This run uses the IHP SG13G2 PDK with a modified .lib file. The gates' delay, capacitance and power values were changed, so the results differ from those of the original IHP SG13G2. The other PDK files (.lef, .gds, wire RC) are unchanged.

File: config.mk
export PLATFORM = ihp-sg13g2
export DESIGN_NAME = multdiv_seq_flat
export DESIGN_NICKNAME = d
export VERILOG_FILES = /design/src/rtl/multdiv_seq_if.sv /design/src/rtl/multdiv_seq.sv /design/src/flat_wrapper.sv
export SDC_FILE = /design/constraint.sdc
export NUM_CORES = 1
export LEC_CHECK = 0
export BUFFER_PORTS_ARGS = -buffer_cell sg13g2_buf_2
export CAP_MARGIN = 20
export CORE_UTILIZATION = 35
export CTS_CLUSTER_SIZE = 4
export DETAILED_ROUTE_END_ITERATION = 7
export LIB_FILES = /design/modified/sg13g2_stdcell_typ_1p20V_25C.lib
export SYNTH_ARGS = -nofsm -noshare
export SYNTH_HDL_FRONTEND = slang
export SYNTH_SLANG_ARGS = --single-unit
export TNS_END_PERCENT = 50
File: constraint.sdc
create_clock -name clock -period 3.84 [get_ports clock]
set_input_delay 0.576 -clock clock [delete_from_list [all_inputs] [get_ports clock]]
set_output_delay 0.576 -clock clock [all_outputs]
set_load 0.03 [all_outputs]
File: src/rtl/multdiv_seq_if.sv
// multdiv_seq_if: operand, control and result bundle between the execute stage and multdiv_seq
interface multdiv_seq_if #(parameter int WIDTH = 32);
  logic [WIDTH-1:0] data_operandA;
  logic [WIDTH-1:0] data_operandB;
  logic ctrl_MULT;
  logic ctrl_DIV;
  logic ctrl_signed;
  logic [2*WIDTH-1:0] data_result;
  logic data_exception;
  logic data_resultRDY;
  logic busy;
  modport master (
    output data_operandA, data_operandB, ctrl_MULT, ctrl_DIV, ctrl_signed,
    input data_result, data_exception, data_resultRDY, busy
  );
  modport slave (
    input data_operandA, data_operandB, ctrl_MULT, ctrl_DIV, ctrl_signed,
    output data_result, data_exception, data_resultRDY, busy
  );
endinterface

File: src/rtl/multdiv_seq.sv
// multdiv_seq: shift-add multiply / restoring divide sharing one add/sub datapath, one bit per clock
module multdiv_seq #(
  parameter int WIDTH = 32,
  parameter int CNT_W = $clog2(WIDTH+1)
) (
  input logic clock,
  input logic clrn,
  multdiv_seq_if.slave bus
);
  typedef enum logic [1:0] {IDLE, RUN, FIX} state_t;
  state_t state_q, state_d;
  logic [CNT_W-1:0] cnt_q, cnt_d;
  logic [WIDTH-1:0] acc_q, acc_d, low_q, low_d, m_q, m_d;
  logic div_q, div_d, sgn_q, sgn_d, neg_q, neg_d, dneg_q, dneg_d, dz_q, dz_d;
  logic [2*WIDTH-1:0] res_q, res_d;
  logic exc_q, exc_d, rdy_q, rdy_d, busy_q, busy_d;
  logic start, a_neg, b_neg;
  logic [WIDTH-1:0] mag_a, mag_b, quo, rem;
  logic [WIDTH:0] trial;
  logic [WIDTH+1:0] sum;
  logic [2*WIDTH-1:0] prod;
  assign start = state_q == IDLE && (bus.ctrl_MULT || bus.ctrl_DIV);
  assign a_neg = bus.ctrl_signed && bus.data_operandA[WIDTH-1];
  assign b_neg = bus.ctrl_signed && bus.data_operandB[WIDTH-1];
  assign mag_a = a_neg ? -bus.data_operandA : bus.data_operandA;
  assign mag_b = b_neg ? -bus.data_operandB : bus.data_operandB;
  // Divide subtracts from the shifted remainder; multiply adds into the upper half.
  assign trial = {acc_q, low_q[WIDTH-1]};
  assign sum = (div_q ? {1'b0, trial} : {2'b0, acc_q})
             + (div_q ? ~{2'b0, m_q} : {2'b0, m_q})
             + {{(WIDTH+1){1'b0}}, div_q};
  assign prod = neg_q ? -{acc_q, low_q} : {acc_q, low_q};
  assign quo = neg_q ? -low_q : low_q;
  assign rem = dneg_q ? -acc_q : acc_q;
  always_comb begin
    state_d = state_q;
    cnt_d = cnt_q;
    acc_d = acc_q;
    low_d = low_q;
    m_d = m_q;
    div_d = div_q;
    sgn_d = sgn_q;
    neg_d = neg_q;
    dneg_d = dneg_q;
    dz_d = dz_q;
    res_d = res_q;
    exc_d = exc_q;
    rdy_d = 1'b0;
    busy_d = busy_q;
    if (state_q == IDLE) begin
      if (start) begin
        div_d = !bus.ctrl_MULT;
        sgn_d = bus.ctrl_signed;
        neg_d = a_neg ^ b_neg;
        dneg_d = a_neg;
        m_d = bus.ctrl_MULT ? mag_a : mag_b;
        low_d = bus.ctrl_MULT ? mag_b : mag_a;
        acc_d = '0;
        cnt_d = CNT_W'(WIDTH);
        dz_d = !bus.ctrl_MULT && bus.data_operandB == '0;
        state_d = dz_d ? FIX : RUN;
        busy_d = 1'b1;
        exc_d = 1'b0;
      end
    end else if (state_q == RUN) begin
      cnt_d = cnt_q - CNT_W'(1);
      state_d = cnt_q == CNT_W'(1) ? FIX : RUN;
      if (div_q) begin
        acc_d = sum[WIDTH+1] ? trial[WIDTH-1:0] : sum[WIDTH-1:0];
        low_d = {low_q[WIDTH-2:0], !sum[WIDTH+1]};
      end else begin
        acc_d = low_q[0] ? sum[WIDTH:1] : {1'b0, acc_q[WIDTH-1:1]};
        low_d = {low_q[0] ? sum[0] : acc_q[0], low_q[WIDTH-1:1]};
      end
    end else begin
      state_d = IDLE;
      busy_d = 1'b0;
      rdy_d = 1'b1;
      res_d = dz_q ? '0 : div_q ? {rem, quo} : prod;
      exc_d = dz_q || (div_q ? sgn_q && !neg_q && low_q[WIDTH-1]
                     : sgn_q ? prod[2*WIDTH-1:WIDTH] != {WIDTH{prod[WIDTH-1]}}
                     : acc_q != '0);
    end
  end
  always_ff @(posedge clock or negedge clrn) begin
    if (!clrn) begin
      state_q <= IDLE;
      cnt_q <= '0;
      acc_q <= '0;
      low_q <= '0;
      m_q <= '0;
      div_q <= 1'b0;
      sgn_q <= 1'b0;
      neg_q <= 1'b0;
      dneg_q <= 1'b0;
      dz_q <= 1'b0;
      res_q <= '0;
      exc_q <= 1'b0;
      rdy_q <= 1'b0;
      busy_q <= 1'b0;
    end else begin
      state_q <= state_d;
      cnt_q <= cnt_d;
      acc_q <= acc_d;
      low_q <= low_d;
      m_q <= m_d;
      div_q <= div_d;
      sgn_q <= sgn_d;
      neg_q <= neg_d;
      dneg_q <= dneg_d;
      dz_q <= dz_d;
      res_q <= res_d;
      exc_q <= exc_d;
      rdy_q <= rdy_d;
      busy_q <= busy_d;
    end
  end
  assign bus.data_result = res_q;
  assign bus.data_exception = exc_q;
  assign bus.data_resultRDY = rdy_q;
  assign bus.busy = busy_q;
endmodule

File: src/flat_wrapper.sv
// flat-port wrapper written by rule: the top's interface ports become plain ports
module multdiv_seq_flat 
#(
  parameter int WIDTH = 32,
  parameter int CNT_W = $clog2(WIDTH+1)
)
  (clock, clrn, bus_data_operandA, bus_data_operandB, bus_ctrl_MULT, bus_ctrl_DIV, bus_ctrl_signed, bus_data_result, bus_data_exception, bus_data_resultRDY, bus_busy);
  multdiv_seq_if #(.WIDTH(WIDTH)) bus_i ();
  input logic clock;
  input logic clrn;
  input wire logic [$bits(bus_i.data_operandA)-1:0] bus_data_operandA;
  input wire logic [$bits(bus_i.data_operandB)-1:0] bus_data_operandB;
  input wire logic [$bits(bus_i.ctrl_MULT)-1:0] bus_ctrl_MULT;
  input wire logic [$bits(bus_i.ctrl_DIV)-1:0] bus_ctrl_DIV;
  input wire logic [$bits(bus_i.ctrl_signed)-1:0] bus_ctrl_signed;
  output wire logic [$bits(bus_i.data_result)-1:0] bus_data_result;
  output wire logic [$bits(bus_i.data_exception)-1:0] bus_data_exception;
  output wire logic [$bits(bus_i.data_resultRDY)-1:0] bus_data_resultRDY;
  output wire logic [$bits(bus_i.busy)-1:0] bus_busy;
  assign bus_i.data_operandA = bus_data_operandA;
  assign bus_i.data_operandB = bus_data_operandB;
  assign bus_i.ctrl_MULT = bus_ctrl_MULT;
  assign bus_i.ctrl_DIV = bus_ctrl_DIV;
  assign bus_i.ctrl_signed = bus_ctrl_signed;
  assign bus_data_result = bus_i.data_result;
  assign bus_data_exception = bus_i.data_exception;
  assign bus_data_resultRDY = bus_i.data_resultRDY;
  assign bus_busy = bus_i.busy;
  multdiv_seq #(.WIDTH(WIDTH), .CNT_W(CNT_W)) u_core (.clock(clock), .clrn(clrn), .bus(bus_i));
endmodule
File: ihp-sg13g2_excerpts/config.mk
# From ihp-sg13g2/config.mk (excerpt)
# A value set with ?= is a default, which the design's own settings replace.
export DONT_USE_CELLS += \
sg13g2_lgcp_1 \
sg13g2_sighold \
sg13g2_slgcp_1 \
sg13g2_dfrbp_2
export CORE_MARGIN ?= 17.5
export PLACE_DENSITY ?= 0.65
export MIN_ROUTING_LAYER    ?= Metal2
export MAX_ROUTING_LAYER    ?= Metal5
File: ihp-sg13g2_excerpts/tech.lef
# From ihp-sg13g2/lef/sg13g2_tech.lef (excerpt)
LAYER Metal1
  TYPE ROUTING ;
  DIRECTION HORIZONTAL ;
  PITCH 0.42 ;
  WIDTH 0.16 ;
END Metal1
LAYER Metal2
  TYPE ROUTING ;
  DIRECTION VERTICAL ;
  PITCH 0.48 ;
  WIDTH 0.20 ;
END Metal2
LAYER Metal3
  TYPE ROUTING ;
  DIRECTION HORIZONTAL ;
  PITCH 0.42 ;
  WIDTH 0.20 ;
END Metal3
LAYER Metal4
  TYPE ROUTING ;
  DIRECTION VERTICAL ;
  PITCH 0.48 ;
  WIDTH 0.20 ;
END Metal4
LAYER Metal5
  TYPE ROUTING ;
  DIRECTION HORIZONTAL ;
  PITCH 0.42 ;
  WIDTH 0.20 ;
END Metal5
# From ihp-sg13g2/lef/sg13g2_stdcell.lef (excerpt)
SITE CoreSite
  CLASS CORE ;
  SIZE 0.48 BY 3.78 ;
END CoreSite
File: ihp-sg13g2_excerpts/setRC.tcl
# From ihp-sg13g2/setRC.tcl (excerpt)
# kohm/um and pF/um, for estimates until the routed wires are extracted.
set_layer_rc -layer Metal2 -resistance 2.53519E-03 -capacitance 1.69121E-04
set_layer_rc -layer Metal3 -resistance 1.54329E-03 -capacitance 1.82832E-04
set_layer_rc -layer Metal4 -resistance 6.31424E-04 -capacitance 1.66454E-04
set_layer_rc -layer Metal5 -resistance 6.84051E-04 -capacitance 8.57431E-05
set_wire_rc -signal -resistance 2.07259E-03 -capacitance 1.73072E-04
set_wire_rc -clock -resistance 2.48603E-03 -capacitance 1.44812E-04
File: ihp-sg13g2_excerpts/modified/cells.lib
/* modified .lib: these are not the original PDK's values */
/* An excerpt, not the whole library; the values are the modified ones that the flow read. Cells:
   for some kinds of gate, the type with the most total area after synthesis of run 1. Some cells of
   the worst setup path after layout of run 1 are included. Some of that path's arcs have their
   delay table, with only the index points near the path's slews and loads. Of an arc's conditions,
   only those that set its delay on the path are kept. The other tables are samples, cut to their
   first index points. Other cells, attributes and tables are omitted. */
/* /design/modified/sg13g2_stdcell_typ_1p20V_25C.lib (modified) */
library (sg13g2_stdcell_typ_1p20V_25C) {
  delay_model : table_lookup;
  capacitive_load_unit (1,pf);
  leakage_power_unit : "1pW";
  time_unit : "1ns";
  voltage_unit : "1V";
  nom_voltage : 1.2;
  power_lut_template (POWER_7x7ds1) {
    variable_1 : input_transition_time;
    variable_2 : total_output_net_capacitance;
  }
  lu_table_template (TIMING_DELAY_7x7ds1) {
    variable_1 : input_net_transition;
    variable_2 : total_output_net_capacitance;
  }
  power_lut_template (passive_POWER_7x1ds1) {
    variable_1 : input_transition_time;
  }
  cell (sg13g2_a221oi_1) {
    area : 14.5152;
    pin (Y) {
      direction : "output";
      function : "!((A1*A2)+(B1*B2)+C1)";
      max_capacitance : 0.3;
      timing () {
        related_pin : "A1";
        timing_sense : negative_unate;
        timing_type : combinational;
        when : "(A2 * B1 * !B2 * !C1)";
        cell_rise (TIMING_DELAY_7x7ds1) {
          index_1 ("0.0966, 0.174");
          index_2 ("0.001, 0.0234");
          values ( \
            "0.195949, 0.48981", \
            "0.224476, 0.523092" \
          );
        }
      }
    }
    pin (A1) {
      direction : "input";
      capacitance : 0.00370819;
    }
    pin (A2) {
      direction : "input";
      capacitance : 0.00375309;
    }
    pin (B1) {
      direction : "input";
      capacitance : 0.00365566;
    }
    pin (B2) {
      direction : "input";
      capacitance : 0.00377574;
    }
    pin (C1) {
      direction : "input";
      capacitance : 0.00356988;
    }
  }
  cell (sg13g2_a22oi_1) {
    area : 10.8486;
    cell_leakage_power : 101.371;
    pin (Y) {
      direction : "output";
      function : "!((A1*A2)+(B1*B2))";
      max_capacitance : 0.3;
    }
    pin (A1) {
      direction : "input";
      capacitance : 0.00387951;
    }
    pin (A2) {
      direction : "input";
      capacitance : 0.00386961;
    }
    pin (B1) {
      direction : "input";
      capacitance : 0.00379734;
    }
    pin (B2) {
      direction : "input";
      capacitance : 0.00376924;
    }
  }
  cell (sg13g2_and2_1) {
    area : 9.072;
    cell_leakage_power : 75.6855;
    pin (X) {
      direction : "output";
      function : "(A*B)";
      max_capacitance : 0.3;
      timing () {
        related_pin : "A";
        timing_sense : positive_unate;
        timing_type : combinational;
        cell_rise (TIMING_DELAY_7x7ds1) {
          index_1 ("0.0186, 0.0966, 0.174");
          index_2 ("0.001, 0.0234");
          values ( \
            "0.0669605, 0.136433", \
            "0.0994721, 0.169927", \
            "0.120807, 0.192097" \
          );
        }
      }
    }
    pin (A) {
      direction : "input";
      capacitance : 0.00259341;
    }
    pin (B) {
      direction : "input";
      capacitance : 0.00258684;
    }
  }
  cell (sg13g2_buf_1) {
    area : 7.2576;
    cell_leakage_power : 50.7458;
    pin (X) {
      direction : "output";
      function : "A";
      max_capacitance : 0.3;
      timing () {
        related_pin : "A";
        timing_sense : positive_unate;
        timing_type : combinational;
        cell_rise (TIMING_DELAY_7x7ds1) {
          index_1 ("0.0966, 0.174");
          index_2 ("0.039, 0.0648");
          values ( \
            "0.175516, 0.240868", \
            "0.195052, 0.260514" \
          );
        }
      }
    }
    pin (A) {
      direction : "input";
      capacitance : 0.00226339;
    }
  }
  cell (sg13g2_dfrbpq_1) {
    area : 48.9888;
    cell_leakage_power : 265.468;
    pin (Q) {
      direction : "output";
      function : "IQ";
      max_capacitance : 0.3;
      timing () {
        related_pin : "CLK";
        timing_sense : non_unate;
        timing_type : rising_edge;
        cell_rise (TIMING_DELAY_7x7ds1) {
          index_1 ("0.0186, 0.0966");
          index_2 ("0.039, 0.0648");
          values ( \
            "0.315198, 0.400723", \
            "0.360729, 0.445829" \
          );
        }
      }
    }
    pin (CLK) {
      direction : "input";
      capacitance : 0.00407143;
      internal_power () {
        rise_power (passive_POWER_7x1ds1) {
          index_1 ("0.0186, 0.0966");
          values ( \
            "0.00994212, 0.00959445" \
          );
        }
      }
    }
    pin (D) {
      direction : "input";
      capacitance : 0.00208684;
    }
    pin (RESET_B) {
      direction : "input";
      capacitance : 0.00747739;
    }
    ff (IQ,IQN) {
      clear : "RESET_B'";
      clocked_on : "CLK";
      next_state : "D";
    }
  }
  cell (sg13g2_inv_1) {
    area : 5.4432;
    cell_leakage_power : 32.7617;
    pin (Y) {
      direction : "output";
      function : "!(A)";
      max_capacitance : 0.3;
    }
    pin (A) {
      direction : "input";
      capacitance : 0.00335492;
    }
  }
  cell (sg13g2_inv_2) {
    area : 7.2576;
    pin (Y) {
      direction : "output";
      function : "!(A)";
      max_capacitance : 0.6;
      timing () {
        related_pin : "A";
        timing_sense : negative_unate;
        timing_type : combinational;
        cell_fall (TIMING_DELAY_7x7ds1) {
          index_1 ("0.174, 0.3294, 0.6408");
          index_2 ("0.001, 0.0468");
          values ( \
            "0.0412437, 0.145142", \
            "0.0517755, 0.193801", \
            "0.0660445, 0.265709" \
          );
        }
      }
    }
    pin (A) {
      direction : "input";
      capacitance : 0.00663961;
    }
  }
  cell (sg13g2_mux2_1) {
    area : 18.144;
    cell_leakage_power : 221.705;
    pin (X) {
      direction : "output";
      function : "(!S*A0)+(S*A1)";
      max_capacitance : 0.3;
      timing () {
        related_pin : "A0";
        timing_sense : positive_unate;
        timing_type : combinational;
        cell_rise (TIMING_DELAY_7x7ds1) {
          index_1 ("0.0186, 0.0966");
          index_2 ("0.001, 0.0234, 0.039");
          values ( \
            "0.0855388, 0.162, 0.210062", \
            "0.12399, 0.200812, 0.248977" \
          );
        }
      }
    }
    pin (A0) {
      direction : "input";
      capacitance : 0.00400399;
    }
    pin (A1) {
      direction : "input";
      capacitance : 0.00415384;
    }
    pin (S) {
      direction : "input";
      capacitance : 0.00727245;
    }
  }
  cell (sg13g2_nand2_1) {
    area : 7.2576;
    cell_leakage_power : 47.9349;
    pin (Y) {
      direction : "output";
      function : "!(A*B)";
      max_capacitance : 0.3;
    }
    pin (A) {
      direction : "input";
      capacitance : 0.00285707;
    }
    pin (B) {
      direction : "input";
      capacitance : 0.00294834;
    }
  }
  cell (sg13g2_nand3_1) {
    area : 9.072;
    pin (Y) {
      direction : "output";
      function : "!(A*B*C)";
      max_capacitance : 0.3;
      timing () {
        related_pin : "C";
        timing_sense : negative_unate;
        timing_type : combinational;
        cell_fall (TIMING_DELAY_7x7ds1) {
          index_1 ("0.0186, 0.0966");
          index_2 ("0.001, 0.0234");
          values ( \
            "0.0440063, 0.148235", \
            "0.0638275, 0.172298" \
          );
        }
      }
    }
    pin (A) {
      direction : "input";
      capacitance : 0.00285097;
    }
    pin (B) {
      direction : "input";
      capacitance : 0.0029794;
    }
    pin (C) {
      direction : "input";
      capacitance : 0.00294938;
    }
  }
  cell (sg13g2_nor2_1) {
    area : 7.2576;
    cell_leakage_power : 37.3156;
    pin (Y) {
      direction : "output";
      function : "!(A+B)";
      max_capacitance : 0.3;
      timing () {
        related_pin : "A";
        timing_sense : negative_unate;
        timing_type : combinational;
        cell_rise (TIMING_DELAY_7x7ds1) {
          index_1 ("0.0186, 0.0966, 0.174");
          index_2 ("0.001, 0.0234");
          values ( \
            "0.0381726, 0.157354", \
            "0.0597056, 0.185676", \
            "0.0714059, 0.210388" \
          );
        }
      }
    }
    pin (A) {
      direction : "input";
      capacitance : 0.00459143;
    }
    pin (B) {
      direction : "input";
      capacitance : 0.00440778;
    }
  }
  cell (sg13g2_o21ai_1) {
    area : 9.072;
    cell_leakage_power : 68.3856;
    pin (Y) {
      direction : "output";
      function : "!((A1+A2)*B1)";
      max_capacitance : 0.3;
      timing () {
        related_pin : "A2";
        timing_sense : negative_unate;
        timing_type : combinational;
        cell_rise (TIMING_DELAY_7x7ds1) {
          index_1 ("0.0966, 0.174, 0.3294, 0.6408");
          index_2 ("0.0234, 0.039");
          values ( \
            "0.216713, 0.309356", \
            "0.246644, 0.339663", \
            "0.302283, 0.400784", \
            "0.391117, 0.507747" \
          );
        }
      }
      internal_power () {
        related_pin : "B1";
        rise_power (POWER_7x7ds1) {
          index_1 ("0.0186, 0.0966, 0.174");
          index_2 ("0.001, 0.0234");
          values ( \
            "0.00165709, 0.00215961", \
            "0.00150703, 0.00192866", \
            "0.00165211, 0.00178712" \
          );
        }
      }
    }
    pin (A1) {
      direction : "input";
      capacitance : 0.00451788;
    }
    pin (A2) {
      direction : "input";
      capacitance : 0.0044764;
    }
    pin (B1) {
      direction : "input";
      capacitance : 0.0043009;
    }
  }
  cell (sg13g2_or2_1) {
    area : 9.072;
    cell_leakage_power : 67.788;
    pin (X) {
      direction : "output";
      function : "(A+B)";
      max_capacitance : 0.3;
      timing () {
        related_pin : "A";
        timing_sense : positive_unate;
        timing_type : combinational;
        cell_rise (TIMING_DELAY_7x7ds1) {
          index_1 ("0.0186, 0.0966");
          index_2 ("0.001, 0.0234, 0.039");
          values ( \
            "0.0462207, 0.10032, 0.135935", \
            "0.0766949, 0.131223, 0.166881" \
          );
        }
      }
    }
    pin (A) {
      direction : "input";
      capacitance : 0.00365375;
    }
    pin (B) {
      direction : "input";
      capacitance : 0.00339974;
    }
  }
  cell (sg13g2_xnor2_1) {
    area : 14.5152;
    cell_leakage_power : 105.174;
    pin (Y) {
      direction : "output";
      function : "!(A^B)";
      max_capacitance : 0.3;
      timing () {
        related_pin : "A";
        timing_sense : non_unate;
        timing_type : combinational;
        cell_rise (TIMING_DELAY_7x7ds1) {
          index_1 ("0.0186, 0.0966, 0.174");
          index_2 ("0.001, 0.0234");
          values ( \
            "0.0609236, 0.208785", \
            "0.0917703, 0.244813", \
            "0.110933, 0.275931" \
          );
        }
      }
      internal_power () {
        related_pin : "B";
        rise_power (POWER_7x7ds1) {
          index_1 ("0.0186, 0.0966");
          index_2 ("0.001, 0.0234");
          values ( \
            "0.00906831, 0.00903062", \
            "0.00868392, 0.00886364" \
          );
        }
      }
    }
    pin (A) {
      direction : "input";
      capacitance : 0.00781429;
    }
    pin (B) {
      direction : "input";
      capacitance : 0.00707275;
    }
  }
}
Results with the modified .lib:
# The excerpt's cells in the synthesized netlist of run 1
# synth_cells_by_type
cell	n	area_um2
dfrbpq_1	176	8622.0
o21ai_1	278	2522.0
xnor2_1	160	2322.4
buf_1	259	1879.7
nand2_1	238	1727.3
mux2_1	72	1306.4
a22oi_1	114	1236.7
nor2_1	140	1016.1
nand3_1	67	607.8
a221oi_1	40	580.6
inv_1	74	402.8
and2_1	34	308.4
or2_1	24	217.7
inv_2	2	14.5
types not in the excerpt (20)	630	6713.3
all cells	2308	29477.9

# Cell delays on the worst setup path of the routed design of run 1
# With extracted wires. A load is pins plus wire; the timer also models wire resistance, so a delay can differ from the table's value at that load.
# layout_launch
kind	reg2reg
launch_clk_at_ns	0.2608
# layout_path_arcs
cell	arc	edges	input_wire_delay_ns	input_transition_ns	fanout	load_pF	arc_delay_ns
dfrbpq_1	CLK to Q	rise to rise	0.0000	0.0209	8	0.0452	0.3365
inv_2	A to Y	rise to fall	0.0009	0.2235	8	0.0402	0.1433
buf_2	A to X	fall to fall	0.0004	0.1168	8	0.0413	0.1444
buf_1	A to X	fall to fall	0.0006	0.0702	8	0.0460	0.1637
buf_2	A to X	fall to fall	0.0016	0.1339	8	0.0520	0.1618
buf_1	A to X	fall to fall	0.0012	0.0816	8	0.0509	0.1786
a221oi_1	A1 to Y	fall to rise	0.0004	0.1472	4	0.0184	0.4447
a22oi_1	B2 to Y	rise to fall	0.0002	0.4136	1	0.0053	0.1977
o21ai_1	A2 to Y	fall to rise	0.0000	0.1820	4	0.0318	0.2993
nor3_1	B to Y	rise to fall	0.0008	0.2938	1	0.0064	0.1044
nor2_1	A to Y	fall to rise	0.0001	0.0717	3	0.0128	0.1180
nand4_1	C to Y	rise to fall	0.0001	0.1137	1	0.0041	0.1037
nand3_1	B to Y	fall to rise	0.0000	0.0865	5	0.0351	0.1262
buf_1	A to X	rise to rise	0.0002	0.1263	7	0.0587	0.2320
a21o_1	A1 to X	rise to rise	0.0020	0.2214	1	0.0053	0.2428
nand3_1	C to Y	rise to fall	0.0000	0.0597	1	0.0059	0.0779
a21o_1	A2 to X	fall to fall	0.0001	0.0710	1	0.0027	0.1834
# layout_path_end
arrival_time_ns	3.5277
t_required_ns	3.9634
slack_ns	0.4356

Results with the modified .lib:
==> flow_summary.ini, run 1 <==
[synthesis]
synth_seq_cells = 176
synth_top_area_cell = dfrbpq_1
synth_comb_area_leader = simple AND/OR/NAND/NOR gates
postSynthAreaPerCell_um2 = 12.8
synth-simple-area-share = 0.251
synth_compound_area_frac = 0.203
synth_xor_area_frac = 0.112
syn_nets = 2377
yosysWarnings = 1
synth_mux_area_frac = 0.0443
synth.area.top_cells = dfrbpq_1 (29%), o21ai_1 (8.6%), xnor2_1 (7.9%), buf_1 (6.4%), nand2_1 (5.9%)
synth-main-ff-cell = dfrbpq_1
synth_cells = 2308
ys_seq_area_frac = 0.292
synthesis.area_um2 = 29500
synth_cell_types = 34
synth_top_area_share = 0.292

[clock_tree]
cts_max_path_buffers = 3
cts_buffers = 49
cts_tree = built
postCtsSetupBuffers = 0
htree_levels = 5
cts_hold_buffers = 0
clk_pin_slew_ns = 0.02
clk_latency_ns = 0.27
clock_sinks = 176
postCtsResizedCells = 0
root_buffer = buf_16

[placed_design]
io_buffers = 135
dp_hpwl_um = 63100
gp_congestion = 0.555
dpl_cell_area_um2 = 30200

[floorplan]
taps = 0
start_util = 0.354
core_area_um2 = 83300
ios = 136
die_h_um = 325
die_w_um = 325
dieArea_um2 = 106000
row_count = 76

[setup_path]
crit_path_end = u_core.acc_q[30]$_DFFE_PN0P_
timing.rr.start = u_core.div_q$_DFFE_PN0P_
setup.worst_path.start_class = flip-flop
worst-r2r-cell-count = 16
arrival_ns = 3.53
cp_max_fo = 8
r2r_setup_slack_ns = 0.44
crit_type = reg2reg
worstReg2RegEnd = u_core.acc_q[30]$_DFFE_PN0P_
cp.required_ns = 3.96
worstSetupStartpoint = u_core.div_q$_DFFE_PN0P_
cp-end-kind = flip-flop

[worst_hold_path]
hold_class = reg2reg

[finish]
syn_to_final_growth_pct = 10.8
layout_common_cells = o21ai_1 (278), buf_1 (259), nand2_1 (238), dfrbpq_1 (176), xnor2_1 (160)
final_util = 0.392
drive_gt1_frac = 0.0872
nFillCells = 5292
n_antenna_cell = 0
layout_commonest_cell = o21ai_1
fin_area_um2 = 32700
fin_nets = 2522

[outcome]
violations = max-fanout violations
status = finished, violations left

[sta]
slew_violations = 0
rsz0062_at_grt = no
fmax_mhz = 294
fin_crit_sh = 0.887
slew_headroom = 0.742
hold_viol = 0
fin_setup_tns_ns = 0
setup_viol = 0
tightest_slew_ns = 0.647
drv_fanout = 1
clock_skew_ns = 0.00972
hold-worst-slack_ns = 0.314
period_minus_slack_ns = 3.40

[route]
first_pass_iters = 5
num_vias = 17000
drc = 0
drt_wl_total_um = 77500
vias_per_cell = 6.88
drt_iter0_drc = 1238
post_drt_wl_per_cell_um = 31.4
ant_nets = 0

[run]
max_cap_violations = 0

[global_route]
grt_usage = 0.0934
grt_pass1_vias = 16400
grt_pass1_wl_um = 118000
antenna_found_initial = 0
overflow = 0
grt_max_degree = 17

[power]
p_leak_nw = 2150
power_density_nw_per_um2 = 448
totalPowerFinal_mw = 14.6
peakVddDrop_mv = 21.4
-- synth_stat cells, drive strengths merged, types with 28 or more instances --
library cell / number
a22oi: 114
buf: 307
nor4: 28
mux2: 72
dfrbpq: 176
a21o: 29
xor2: 67
nand2: 238
and2: 34
nor2: 140
nand3: 67
inv: 77
a21oi: 138
nor2b: 42
a221oi: 40
xnor2: 160
o21ai: 278
nor3: 72
nand2b: 116
-- critical path, cell delays in order (launching register included) --
cell      delay [ns]
dfrbpq_1        0.34
inv_2           0.14
buf_2           0.14
buf_1           0.16
buf_2           0.16
buf_1           0.18
a221oi_1        0.44
a22oi_1         0.20
o21ai_1         0.30
nor3_1          0.10
nor2_1          0.12
nand4_1         0.10
nand3_1         0.13
buf_1           0.23
a21o_1          0.24
nand3_1         0.08
a21o_1          0.18
-- report_power, final --
part	switching [mW]	internal, mW
registers	0.769	3.33
logic	5.17	3.08
clock network	0.848	1.44
-- flip-flops by register name, summed over array words and instances, names as in the netlist, 2 cells and up --
signal,count
u_core.acc_q,32
u_core.bus.data_result,64
u_core.cnt_q,6
u_core.low_q,32
u_core.m_q,32
u_core.state_q,2
-- routing by layer --
metal,global-route usage,up-vias,wire length (um)
Metal4,0.00273,17,4490
Metal2,0.214,7925,35400
Metal3,0.161,748,37300
Metal1,-,8287,-
Metal5,0.000547,-,307
-- worst min-delay path by stage --
stage / startpoint / to / slack [ns] / cells past startpoint
3_5_place_dp: u_core.bus.data_result[25]$_DFFE_PN0P_ / u_core.bus.data_result[25]$_DFFE_PN0P_ / 0.31 / 2
2_1_floorplan: u_core.state_q[1]$_DFFE_PN0P_ / u_core.bus.data_resultRDY$_DFF_PN0_ / 0.23 / 0
4_1_cts: u_core.bus.data_result[25]$_DFFE_PN0P_ / u_core.bus.data_result[25]$_DFFE_PN0P_ / 0.32 / 2
6_report: u_core.bus.data_result[47]$_DFFE_PN0P_ / u_core.bus.data_result[47]$_DFFE_PN0P_ / 0.31 / 2
5_1_grt: u_core.bus.data_result[47]$_DFFE_PN0P_ / u_core.bus.data_result[47]$_DFFE_PN0P_ / 0.33 / 2
3_3_place_gp: u_core.bus.data_result[62]$_DFFE_PN0P_ / u_core.bus.data_result[62]$_DFFE_PN0P_ / 0.31 / 2
-- per-stage QoR --
stage / cells / setup slack [ns]
6_report: 2467 / 0.436
5_1_grt: 2467 / 0.209
4_1_cts: 2467 / 0.517
3_5_place_dp: 2402 / 0.471
3_3_place_gp: 2402 / 0.476
2_1_floorplan: 2308 / 1.12
-- cells by family (layout without fill, tap and decap cells) --
logic type / Yosys count / after routing
AO/OA/AOI/OAI: 599 / 599
XOR/XNOR: 227 / 227
buffers and inverters: 384 / 543
flip-flops: 176 / 176
multiplexers: 72 / 72
AND/OR/NAND/NOR: 850 / 850
-- final cells by class --
type | instances | area [um2] | area share
Clock buffer | 65 | 2450 | 0.0752
Multi-Input combinational cell | 1748 | 18000 | 0.551
Sequential cell | 176 | 8620 | 0.264
Inverter | 77 | 428 | 0.0131
Timing Repair Buffer | 401 | 3170 | 0.0970
No activity file was read; power rests on OpenSTA's default activity.
==> run 2, diff against run 1 <==
--- a/config.mk
+++ b/config.mk
@@ -11,6 +11,7 @@
 export CTS_CLUSTER_SIZE = 4
 export DETAILED_ROUTE_END_ITERATION = 7
 export LIB_FILES = /design/modified/sg13g2_stdcell_typ_1p20V_25C.lib
+export PLACE_DENSITY = 0.61
 export SYNTH_ARGS = -nofsm -noshare
 export SYNTH_HDL_FRONTEND = slang
 export SYNTH_SLANG_ARGS = --single-unit
Results with the modified .lib:
==> flow_summary.ini, run 2 (synthesized netlist as in run 1, its figures left out) <==
[clock_tree]
postCtsResizedCells = 0
htree_levels = 5
clk_latency_ns = 0.27
clock_sinks = 176
clk_pin_slew_ns = 0.02
cts_hold_buffers = 0
cts_tree = built
cts_buffers = 49
postCtsSetupBuffers = 0
cts_max_path_buffers = 3
root_buffer = buf_16

[route]
first_pass_iters = 5
drt_wl_total_um = 76700
metal3_length_um = 37400
dr_wl_metal4_um = 4080
drt_iter0_drc = 1299
num_vias = 16800
vias_per_cell = 6.83
post_drt_wl_per_cell_um = 31.1
ant_nets = 0
drt-metal2-wl_um = 35100
drc = 0

[setup_path]
worstSetupStartpoint = u_core.div_q$_DFFE_PN0P_
arrival_ns = 3.52
setup.worst_path.start_class = flip-flop
cp.required_ns = 3.91
crit_type = reg2reg
worstReg2RegEnd = u_core.acc_q[29]$_DFFE_PN0P_
cp-end-kind = flip-flop
worst-r2r-cell-count = 15
cp_max_fo = 8
timing.rr.start = u_core.div_q$_DFFE_PN0P_
r2r_setup_slack_ns = 0.38

[placed_design]
dpl_cell_area_um2 = 30200
gp_congestion = 0.559
placed_cells = 2401
io_buffers = 135
dp_hpwl_um = 62700

[finish]
ff_latch_area_um2 = 8620
syn_to_final_growth_pct = 10.7
fin_nets = 2521
fin_area_um2 = 32600
n_antenna_cell = 0
finalNonFillerCells = 2466
layout_common_cells = o21ai_1 (278), buf_1 (259), nand2_1 (238), dfrbpq_1 (176), xnor2_1 (160)
largest_reg_flops = 64
multiInputGateArea_um2 = 18000
layout_commonest_cell = o21ai_1
nFillCells = 5356
drive_gt1_frac = 0.0868

[power]
power_density_nw_per_um2 = 446
peakVddDrop_mv = 9.95
totalPowerFinal_mw = 14.6
p_leak_nw = 2150

[sta]
setup_viol = 0
fmax_mhz = 289
rsz0062_at_grt = no
period_minus_slack_ns = 3.46
fin_setup_tns_ns = 0
hold-worst-slack_ns = 0.313
hold_viol = 0
fin_crit_sh = 0.900
clock_skew_ns = 0.0108
drv_fanout = 1
slew_headroom = 0.712
tightest_slew_ns = 0.721
slew_violations = 0

[global_route]
grt_usage = 0.0923
grt_pass1_vias = 16400
grt_pass1_wl_um = 116000
grt_max_degree = 17
antenna_found_initial = 0
overflow = 0

[floorplan]
die_h_um = 325
core_area_um2 = 83300
taps = 0
ios = 136
row_count = 76
die_w_um = 325
start_util = 0.354
dieArea_um2 = 106000

[outcome]
status = finished, violations left
violations = max-fanout violations

[worst_hold_path]
hold_class = reg2reg
min_path_cells = 2
hold_end = u_core.bus.data_result[62]$_DFFE_PN0P_
worstHoldStart = u_core.bus.data_result[62]$_DFFE_PN0P_

[run]
max_cap_violations = 0
[run 2: critical path, stage by stage, from the launching register on]
cell and delay (ns):
dfrbpq_1 0.30, buf_1 0.18, buf_1 0.21, nand2b_1 0.09, a21o_1 0.17, a221oi_1 0.55, nand3_1 0.13, a21oi_1 0.28
nor4_1 0.14, or3_1 0.18, a221oi_1 0.36, buf_1 0.18, nor4_1 0.06, nor2_1 0.07, nand4_1 0.09, a221oi_1 0.26
[run 2: cell type report]
class | instances | share of cell area
Clock buffer | 65 | 0.0752
Inverter | 77 | 0.0131
Multi-Input combinational cell | 1748 | 0.551
Sequential cell | 176 | 0.264
Timing Repair Buffer | 400 | 0.0968
[run 2: how the worst max path moves through the flow]
| stage | cells after the start | slack, ns | end |
|---|---|---|---|
| floorplan | 15 | 1.12 | u_core.low_q[31]$_DFFE_PN0P_ |
| global placement | 12 | 0.52 | u_core.low_q[31]$_DFFE_PN0P_ |
| detailed placement | 15 | 0.51 | u_core.acc_q[29]$_DFFE_PN0P_ |
| CTS | 15 | 0.50 | u_core.acc_q[29]$_DFFE_PN0P_ |
| global route | 15 | 0.20 | u_core.acc_q[29]$_DFFE_PN0P_ |
| finish | 15 | 0.38 | u_core.acc_q[29]$_DFFE_PN0P_ |
[run 2: stage by stage]
step | worst slack, ns | utilization
2_1_floorplan | 1.12 | -
3_3_place_gp | 0.524 | 0.362
3_5_place_dp | 0.513 | 0.362
4_1_cts | 0.499 | 0.392
5_1_grt | 0.197 | 0.392
6_report | 0.384 | 0.392
[run 2: report_power, final]
group	total [mW]	switching [mW]	internal, mW
logic	8.23	5.16	3.07
registers	4.07	0.736	3.33
clock network	2.27	0.831	1.44
[run 2: per-layer routing]
layer   part of all wire  GRT usage  up-vias
Metal1                 -          -     8299
Metal2              0.46      0.208     7876
Metal3              0.49      0.162      657
Metal4             0.053    0.00269       13
Metal5            0.0016          0        -
==> run 3, diff against run 2 <==
==> constraint.sdc (replaced) <==
create_clock -name clock -period 4.4 [get_ports clock]
set_input_delay 0.66 -clock clock [delete_from_list [all_inputs] [get_ports clock]]
set_output_delay 0.66 -clock clock [all_outputs]
set_load 0.03 [all_outputs]
Results with the modified .lib:
==> flow_summary.ini, run 3 (synthesized netlist as in run 1, its figures left out) <==
[floorplan]
die_h_um = 325
row_count = 76
taps = 0
core_area_um2 = 83300
start_util = 0.354
ios = 136
dieArea_um2 = 106000
die_w_um = 325

[route]
num_vias = 17000
drt-metal2-wl_um = 37000
first_pass_iters = 5
vias_per_cell = 6.90
post_drt_wl_per_cell_um = 32.0
ant_nets = 0
dr_wl_metal4_um = 3850
drt_iter0_drc = 1232
metal3_length_um = 38000
drt_wl_total_um = 78900
drc = 0

[global_route]
antenna_found_initial = 0
grt_max_degree = 17
overflow = 0
grt_pass1_vias = 16600
grt_pass1_wl_um = 119000
grt_usage = 0.0948

[setup_path]
setup.worst_path.start_class = flip-flop
crit_type = reg2reg
cp-end-kind = flip-flop
cp.required_ns = 4.52
arrival_ns = 3.80
worst-r2r-cell-count = 17
cp_max_fo = 8

[finish]
layout_common_cells = o21ai_1 (278), buf_1 (264), nand2_1 (238), dfrbpq_1 (176), xnor2_1 (160)
n_antenna_cell = 0
fin_area_um2 = 32600
layout_commonest_cell = o21ai_1
drive_gt1_frac = 0.0851
fin_nets = 2522
largest_reg_flops = 64
syn_to_final_growth_pct = 10.7

[clock_tree]
clock_sinks = 176
htree_levels = 5
cts_tree = built
clk_pin_slew_ns = 0.02
postCtsResizedCells = 0
root_buffer = buf_16
clk_latency_ns = 0.27
cts_max_path_buffers = 3
postCtsSetupBuffers = 0
cts_buffers = 49
cts_hold_buffers = 0

[sta]
tightest_slew_ns = 0.785
period_minus_slack_ns = 3.68
slew_violations = 0
rsz0062_at_grt = no
clock_skew_ns = 0.0119
fin_crit_sh = 0.837
drv_fanout = 1
fmax_mhz = 272
setup_viol = 0
fin_setup_tns_ns = 0
hold_viol = 0
slew_headroom = 0.687

[power]
p_leak_nw = 2140
internal-power_mw = 6.85
peakVddDrop_mv = 8.32
p_sw_frac = 0.465
power_density_nw_per_um2 = 392
p_seq_frac = 0.279
switching_power_mw = 5.95
totalPowerFinal_mw = 12.8
clockPowerShare = 0.156
combPwrFrac = 0.564

[worst_hold_path]
min_path_cells = 2
hold_class = reg2reg

[placed_design]
dp_hpwl_um = 64000
io_buffers = 135
gp_congestion = 0.561
dpl_cell_area_um2 = 30200

[outcome]
violations = max-fanout violations
status = finished, violations left

[run]
max_cap_violations = 0
-- run 3: cell types whose count changed in the layout (fill, tap and decap cells not counted), sizes merged --
cell | previous run | this run
buf | 465 | 466
-- run 3: area by class of cell --
type / count / area, um2
Sequential cell: 176 / 8620
Inverter: 77 / 428
Timing Repair Buffer: 401 / 3160
Fill cell: 5377 / 50600
Multi-Input combinational cell: 1748 / 18000
Clock buffer: 65 / 2450
-- run 3: worst max-delay path, stage by stage, from the launching register on --
cell and delay (ns):
dfrbpq_1 0.23, buf_1 0.16, buf_1 0.16, buf_1 0.13, buf_1 0.17, buf_1 0.19, nand2_1 0.08, and3_1 0.10
nor4_1 0.26, nand2b_1 0.10, a21oi_1 0.19, nor4_1 0.11, or3_1 0.18, a221oi_1 0.69, xnor2_1 0.28, a21o_1 0.25
nand3_1 0.08, a21o_1 0.18
-- run 3: worst paths after layout --
kind	from	endpoint	slack, ns
min in group asynchronous	clrn	u_core.cnt_q[2]$_DFFE_PN0P_	0.66
max	u_core.div_q$_DFFE_PN0P_	u_core.acc_q[30]$_DFFE_PN0P_	0.72
max reg2reg	u_core.div_q$_DFFE_PN0P_	u_core.acc_q[30]$_DFFE_PN0P_	0.72
max in group asynchronous	clrn	u_core.low_q[15]$_DFFE_PN0P_	2.63
min reg2reg	u_core.bus.data_result[54]$_DFFE_PN0P_	u_core.bus.data_result[54]$_DFFE_PN0P_	0.31
min	u_core.bus.data_result[54]$_DFFE_PN0P_	u_core.bus.data_result[54]$_DFFE_PN0P_	0.31
-- run 3: per-stage QoR --
stage	hold WS, ns	std cells	setup slack, ns	utilization
after floorplan	0.232	2308	1.60	-
after global placement	0.308	2402	0.893	0.362
after detailed placement	0.309	2402	0.808	0.362
after CTS	0.318	2467	0.814	0.392
after global routing	0.328	2467	0.476	0.392
final	0.314	2467	0.717	0.392
-- run 3: routing by layer --
metal,track usage,part of all wire,vias up
Metal5,0,0.0014,-
Metal4,0.00108,0.049,14
Metal3,0.164,0.48,667
Metal2,0.219,0.47,8049
Metal1,-,-,8293
-- run 3: power groups by stage --
stage          registers (mW)  logic [mW]  clock network (mW)
3_5_place_dp             3.58        7.09                   0
4_1_cts                  3.58        7.12                2.01
3_3_place_gp             3.56        7.01                   0
5_1_grt                  3.66        7.82                2.09
2_1_floorplan            3.29        5.73                   0
6_report                 3.58        7.22                2.00
